==> src/rtl/mining_controller.sv <==
// Mining job controller: receives a job frame, sweeps the nonce range through an
// external hash core and reports shares, range exhaustion and malformed frames.
module mining_controller #(
    parameter int unsigned DIFF_ZERO_BITS = 32,
    parameter logic [31:0] NONCE_LAST     = 32'hFFFF_FFFF
) (
    input  logic           clk,
    input  logic           rst,
    input  logic           chip_enable,
    input  logic [0:767]   rx_data,
    input  logic           hash_done,
    input  logic [255:0]   hash_out,
    output logic           hash_start,
    output logic [0:255]   hash_midstate,
    output logic [0:511]   hash_block,
    output logic           found_valid,
    output logic [31:0]    found_nonce,
    output logic           exhausted,
    output logic           frame_error,
    output logic           busy
);

    localparam int unsigned FRAME_BITS = 768;
    localparam int unsigned CNT_W      = 10;
    localparam logic [CNT_W-1:0] CNT_MAX   = '1;
    localparam logic [CNT_W-1:0] FRAME_CNT = CNT_W'(FRAME_BITS);

    typedef enum logic [2:0] {
        ST_IDLE,
        ST_START,
        ST_WAIT,
        ST_CHECK,
        ST_DONE
    } state_t;

    state_t             state;
    state_t             state_nxt;
    logic               ce_prev;
    logic [CNT_W-1:0]   bit_cnt;
    logic               pending;
    logic [255:0]       hash_q;

    logic               frame_end_c;
    logic               frame_ok_c;
    logic               share_c;
    logic [31:0]        nonce_c;

    logic               load_job;
    logic               pending_set;
    logic               pending_clr;
    logic               capture;
    logic               step;
    logic               share_hit;
    logic               last_hit;

    // The live nonce is kept in place inside the block sent to the core.
    assign nonce_c     = hash_block[96:127];
    assign frame_end_c = chip_enable & ~ce_prev;
    assign frame_ok_c  = frame_end_c && (bit_cnt == FRAME_CNT);
    assign share_c     = (hash_q[255 -: DIFF_ZERO_BITS] == '0);

    generate
        if (DIFF_ZERO_BITS < 256) begin : g_low_bits
            logic unused_hash_low;
            assign unused_hash_low = ^hash_q[255-DIFF_ZERO_BITS:0];
        end
    endgenerate

    // State register
    always_ff @(posedge clk) begin
        if (rst) begin
            state <= ST_IDLE;
        end else begin
            state <= state_nxt;
        end
    end

    // Next-state and datapath control
    always_comb begin
        state_nxt   = state;
        load_job    = 1'b0;
        pending_set = 1'b0;
        pending_clr = 1'b0;
        capture     = 1'b0;
        step        = 1'b0;
        share_hit   = 1'b0;
        last_hit    = 1'b0;
        case (state)
            ST_IDLE, ST_DONE: begin
                if (frame_ok_c) begin
                    load_job  = 1'b1;
                    state_nxt = ST_START;
                end
            end
            ST_START: begin
                if (frame_ok_c) begin
                    load_job  = 1'b1;
                    state_nxt = ST_START;
                end else begin
                    state_nxt = ST_WAIT;
                end
            end
            ST_WAIT: begin
                load_job = frame_ok_c;
                if (hash_done) begin
                    // A job replaced while hashing makes the in-flight result stale.
                    pending_clr = 1'b1;
                    if (pending || frame_ok_c) begin
                        state_nxt = ST_START;
                    end else begin
                        capture   = 1'b1;
                        state_nxt = ST_CHECK;
                    end
                end else if (frame_ok_c) begin
                    pending_set = 1'b1;
                end
            end
            ST_CHECK: begin
                if (frame_ok_c) begin
                    load_job  = 1'b1;
                    state_nxt = ST_START;
                end else begin
                    share_hit = share_c;
                    if (nonce_c == NONCE_LAST) begin
                        last_hit  = 1'b1;
                        state_nxt = ST_DONE;
                    end else begin
                        step      = 1'b1;
                        state_nxt = ST_START;
                    end
                end
            end
            default: begin
                state_nxt = ST_IDLE;
            end
        endcase
    end

    // Frame receiver, job registers and registered outputs
    always_ff @(posedge clk) begin
        if (rst) begin
            ce_prev       <= 1'b1;
            bit_cnt       <= '0;
            pending       <= 1'b0;
            hash_q        <= '0;
            hash_midstate <= '0;
            hash_block    <= '0;
            hash_start    <= 1'b0;
            found_valid   <= 1'b0;
            found_nonce   <= '0;
            exhausted     <= 1'b0;
            frame_error   <= 1'b0;
            busy          <= 1'b0;
        end else begin
            ce_prev <= chip_enable;
            if (chip_enable) begin
                bit_cnt <= '0;
            end else if (bit_cnt != CNT_MAX) begin
                bit_cnt <= bit_cnt + CNT_W'(1);
            end

            if (pending_set) begin
                pending <= 1'b1;
            end else if (pending_clr) begin
                pending <= 1'b0;
            end

            if (capture) begin
                hash_q <= hash_out;
            end

            // The nonce field of the received block is the start nonce.
            if (load_job) begin
                hash_midstate <= rx_data[0:255];
                hash_block    <= rx_data[256:767];
            end else if (step) begin
                hash_block[96:127] <= nonce_c + 32'd1;
            end

            if (share_hit) begin
                found_nonce <= nonce_c;
            end

            hash_start  <= (state_nxt == ST_START);
            busy        <= (state_nxt inside {ST_START, ST_WAIT, ST_CHECK});
            found_valid <= share_hit;
            exhausted   <= last_hit;
            frame_error <= frame_end_c && !frame_ok_c;
        end
    end

endmodule

==> config.mk <==
export PLATFORM = ihp-sg13g2
export DESIGN_NAME = mining_controller
export DESIGN_NICKNAME = d
export VERILOG_FILES = /design/src/rtl/mining_controller.sv
export SDC_FILE = /design/constraint.sdc
export NUM_CORES = 2
export LEC_CHECK = 0
export BUFFER_PORTS_ARGS = -buffer_cell sg13g2_buf_2
export CORE_AREA = 25 25 604 607
export DETAILED_ROUTE_END_ITERATION = 10
export DIE_AREA = 0 0 629 632
export PLACE_DENSITY_LB_ADDON = 0.12
export SYNTH_ARGS = -nofsm -noshare
export SYNTH_HDL_FRONTEND = slang
export SYNTH_SLANG_ARGS = --single-unit
==> constraint.sdc <==
create_clock -name clk -period 1.8 [get_ports clk]
set_input_delay 0.27 -clock clk [delete_from_list [all_inputs] [get_ports clk]]
set_output_delay 0.27 -clock clk [all_outputs]
set_load 0.02 [all_outputs]
-- After elaboration in Yosys (flattened, before gate mapping)
Cells that the tools add are included.
- flip-flop bits (word level): 1076
- output and inout bits: 805
- add/subtract/negate cells: 2
- equality and inequality tests: 10
- multiplexer cells: 26
- bitwise operators: 3
- reduce and logical (&&, ||, !) cells: 13
- operator list (kind ; count):
    2-to-1 mux 32 bit ; 2
    adder 32 x 1 -> 32 bit, second input constant ; 1
    equality test 32 bit, second input constant ; 1
    zero test 32 bit ; 1
    2-to-1 mux 1 bit ; 16
    equality test 3 x 2 -> 1 bit, second input constant ; 4
    2-to-1 mux 3 bit ; 4
    case mux 3 bit (4 select lines) ; 1
    adder 10 x 1 -> 10 bit, second input constant ; 1
    equality test 10 bit, second input constant ; 1
    inequality test 10 bit, second input constant ; 1
    equality test 3 x 1 -> 1 bit, second input constant ; 2
    2-to-1 mux 2 bit ; 2
    nonzero test 2 bit ; 2
    OR reduction 2 bit ; 2
    OR reduction 4 bit ; 1
    equality test 3 bit, second input constant ; 1
    zero test 3 bit ; 1
    nonzero test 3 bit ; 1
    OR reduction 3 bit ; 1
    logical AND 1 bit ; 2
    NOT 1 bit ; 2
    case mux 1 bit (2 select lines) ; 1
    bitwise AND 1 bit ; 1
    other kinds (2) ; 2

-- Longest topological paths before layout
- depth after elaboration: 9
- mapped depth: 11

-- Worst setup path after synthesis
OpenSTA, ideal clock, no wires.
- kind: register to register
- start point: register hash_block[117] (netlist name)
- end point: register hash_block[101] (netlist name)
- library setup time: 127 ps
- data arrival time: 1449 ps
- data required time: 1673 ps
- path slack: 224 ps
- cell stages (with the launch flop): 12
- period minus slack after synthesis: 1576 ps
- path through: dfrbpq_1 > buf_8 > nand4_1 > buf_2 > or4_1 > buf_4 > or3_1 > buf_4 > a221oi_1 > buf_4 > a22oi_1 > o21ai_1
- cells in the longest elaborated chain, start to end: 5
- elaborated cells on any way between the ends: 8
- classes of those cells: add/sub: 1; eq/ne: 1; mux: 5; reduce/logical: 1
- ends and longest elaborated chain (item ; RTL line ; RTL):
    from (decl) ; 15 ; output logic [0:511] hash_block,
    from (signal assigned) ; 175 ; hash_block <= rx_data[256:767];
    branches (longest 5 deep; another with adder 32 x 1 -> 32 bit) ; -- ;
Parallel ways; which one is timed is not known. The select of a mux whose other input is x is not followed.
A chain may end at the register's enable or synchronous reset.

-- Worst setup path in the final report
- start point: register hash_block[120] (netlist name)
- end point: register hash_block[101] (netlist name)
The elaborated chain is that of the path after synthesis.

==> impl_metrics.py <==
metrics = {
    "layout": {
        "fin_cells": 7537,
        "fin_nets": 8558,
        "multi_input_area_um2": 22100,
        "drive_gt1_frac": 0.258,
        "fillers": 22187,
        "syn_to_final_growth_pct": 61.8,
        "final_core_util": 0.326,
        "regArea_um2": 41700,
        "post-route-cell-area_um2": 109000,
    },
    "setup_path": {
        "rrSetupSlack_ps": 140,
        "arrival_ps": 1920,
        "cp_max_fo": 7,
        "r2r-end": "hash_block[101]",
        "startpoint": "hash_block[120]",
        "crit_type": "reg -> reg",
        "crit_path_end_kind": "register",
        "r2r_start": "hash_block[120]",
        "rr_worst_depth": 7,
        "crit_end": "hash_block[101]",
        "cp-start-kind": "register",
        "critPathRequiredTime_ps": 2050,
    },
    "floorplan": {
        "core_area_um2": 335000,
        "dieArea_um2": 398000,
        "boundaryPins": 1833,
        "initial_core_util": 0.201,
        "tap_cells": 0,
        "die_x_um": 629,
        "die-height_um": 632,
        "rows": 153,
    },
    "clock_tree": {
        "clk_pin_slew_ps": 30,
        "numClockSinks": 852,
        "cts_tree": "built",
        "cts.path.max_buffers": 3,
        "numCtsBuffers": 124,
        "htreeDepth": 4,
        "root_buffer": "buf_16",
        "clock_latency_ps": 400,
    },
    "pwr": {
        "worst_ir_drop_vdd_mv": 46.7,
        "p_leak_nw": 14800,
        "p_per_area_nw_per_um2": 410,
    },
    "route": {
        "drt_iter0_markers": 1750,
        "wl_per_cell_um": 40.3,
        "drc": 0,
        "via_per_inst": 5.16,
        "totalWireLength_um": 304000,
        "postRouteAntennaNets": 0,
        "dr.pass1.iters": 4,
        "vias": 38873,
    },
    "sta": {
        "slew_headroom": 0.859,
        "fin_crit_sh": 0.924,
        "tightest_slew_ps": 353,
        "setup_tns_ps": 0,
        "hold_slack_ps": 198,
        "setup_viol": 0,
        "maxSlewViolCount": 0,
        "fmax_mhz": 601,
        "drv_fanout": 1,
        "finalHoldViolCount": 0,
        "fin_crit_ps": 1660,
        "rsz0062_at_grt": "no",
        "skew_ps": 18.3,
    },
    "global_route": {
        "first_global_vias": 42490,
        "grt_antenna_before_repair": 10,
        "grt_max_degree": 17,
        "grt_pass1_wl_um": 399000,
        "grt_remaining_overflow": 0,
        "grt_util_all_layers": 0.0945,
    },
    "synthesis": {
        "avgSynthCellArea_um2": 17.2,
        "synth.largest_area_cell": "dfrbpq_1",
        "synth.top_cell.area_share": 0.620,
        "synthFlopType": "dfrbpq_1",
        "ys.warnings.count": 1,
        "synth_most_common_cell": "nand2_1",
        "synth.distinct_cells": 35,
        "synth.area.top_cells": "dfrbpq_1 62%, nand2_1 17%, a21oi_1 11%",
        "synth_common_cells": "1556 x nand2_1, 852 x dfrbpq_1, 830 x a21oi_1, 167 x buf_2, 106 x buf_1",
        "netlist_area_um2": 67400,
        "ys_ff_latch": 852,
        "ys_seq_area_frac": 0.620,
        "synthCells": 3912,
    },
    "hold_path": {
        "hp-class": "in -> reg",
    },
    "place": {
        "port_buffers": 1608,
        "placedCellCount": 6608,
        "post-dp-hpwl_um": 261000,
        "globalplace.congestion": 0.643,
        "post_dp_cell_area_um2": 90100,
    },
    "status": {
        "status": "finished with violations",
        "violations": "max-fanout violations",
    },
    "job": {
        "cap_violations": 0,
    },
}
## per-stage QoR
| step | total power, mW | worst slack [ps] |
|---|---|---|
| floorplan | 26.2 | 224 |
| global placement | 27.1 | -17.7 |
| detailed placement | 27.1 | -27.6 |
| CTS | 45.0 | 76.2 |
| global route | 45.9 | 7.91 |
| finish | 44.7 | 137 |
## cell usage in the layout (no fill, tap or decap), types with 26 or more instances in the layout
| cell | synthesis | routed |
|---|---|---|
| a21oi_1 | 830 | 830 |
| buf_1 | 106 | 402 |
| buf_16 | 0 | 133 |
| buf_2 | 167 | 1710 |
| buf_4 | 42 | 26 |
| buf_8 | 22 | 42 |
| dfrbpq_1 | 852 | 852 |
| dlygate4sd3_1 | 0 | 795 |
| nand2_1 | 1556 | 1556 |
| nand2b_1 | 68 | 68 |
| nor2_1 | 28 | 27 |
| o21ai_1 | 32 | 32 |
| tiehi | 1 | 852 |
## repair_timing
action,in CTS,in global routing
hold buffers,792,3
gates resized for setup,0,3
setup endpoints to repair,0,37
hold endpoints to repair,792,3
setup buffers,0,1
## critical path, stage by stage (launching register included)
cell      delay, ps
dfrbpq_1        240
nand4_1         200
or4_1           330
or3_1           190
a221oi_1        150
buf_1           230
a22oi_1         130
o21ai_1          50
## cell type report
type	count	area share
clock buffers	130	0.0539
inverters	20	0.000999
flip-flops and latches	852	0.383
repair buffers	2978	0.302
clock inverters	1	0.0000499
tie cells	852	0.0567
multi-input cells	2702	0.203
diodes	2	0.0000999
## power by group
part | switching, mW | internal (mW)
logic | 0.969 | 1.46
registers | 0.00399 | 25.6
clock network | 6.20 | 10.4
## worst min-delay path by stage
stage / end / slack [ps] / depth (start not counted) / from
after floorplan: pending / 260 / 2 / pending
after global placement: pending / 280 / 2 / pending
after detailed placement: hash_block[25] / 280 / 2 / hash_block[25]
after CTS: hash_block[57] / 2 / 3 / rx_data[313]
after global routing: hash_block[117] / 10 / 4 / rx_data[373]
final: bit_cnt[7] / 200 / 5 / chip_enable
## state kept, by name, summed over array words and instances (netlist names), 3 cells and up
signal / cells
hash_q: 32
bit_cnt: 10
hash_block: 512
found_nonce: 32
hash_midstate: 256
state: 3
## logic make-up (layout without fill, tap and decap cells)
| group | count (synthesis) | after routing | synth area share |
|---|---|---|---|
| compound gates | 890 | 890 | 0.121 |
| flops | 852 | 852 | 0.620 |
| simple gates | 1792 | 1792 | 0.202 |
| other cells | 1 | 854 | 0.000108 |
| buf+inv | 357 | 3129 | 0.0523 |
| xor+xnor | 18 | 18 | 0.00388 |
| mux | 2 | 2 | 0.000539 |
## routing by layer
metal | track usage | wire length (um) | share of wire | vias up
Metal4 | 0.00219 | 5200 | 0.017 | 30
Metal1 | - | - | - | 19826
Metal2 | 0.203 | 145000 | 0.48 | 18501
Metal5 | 0.000758 | 790 | 0.0026 | -
Metal3 | 0.174 | 153000 | 0.50 | 516
No activity file was read; power rests on OpenSTA's default activity.
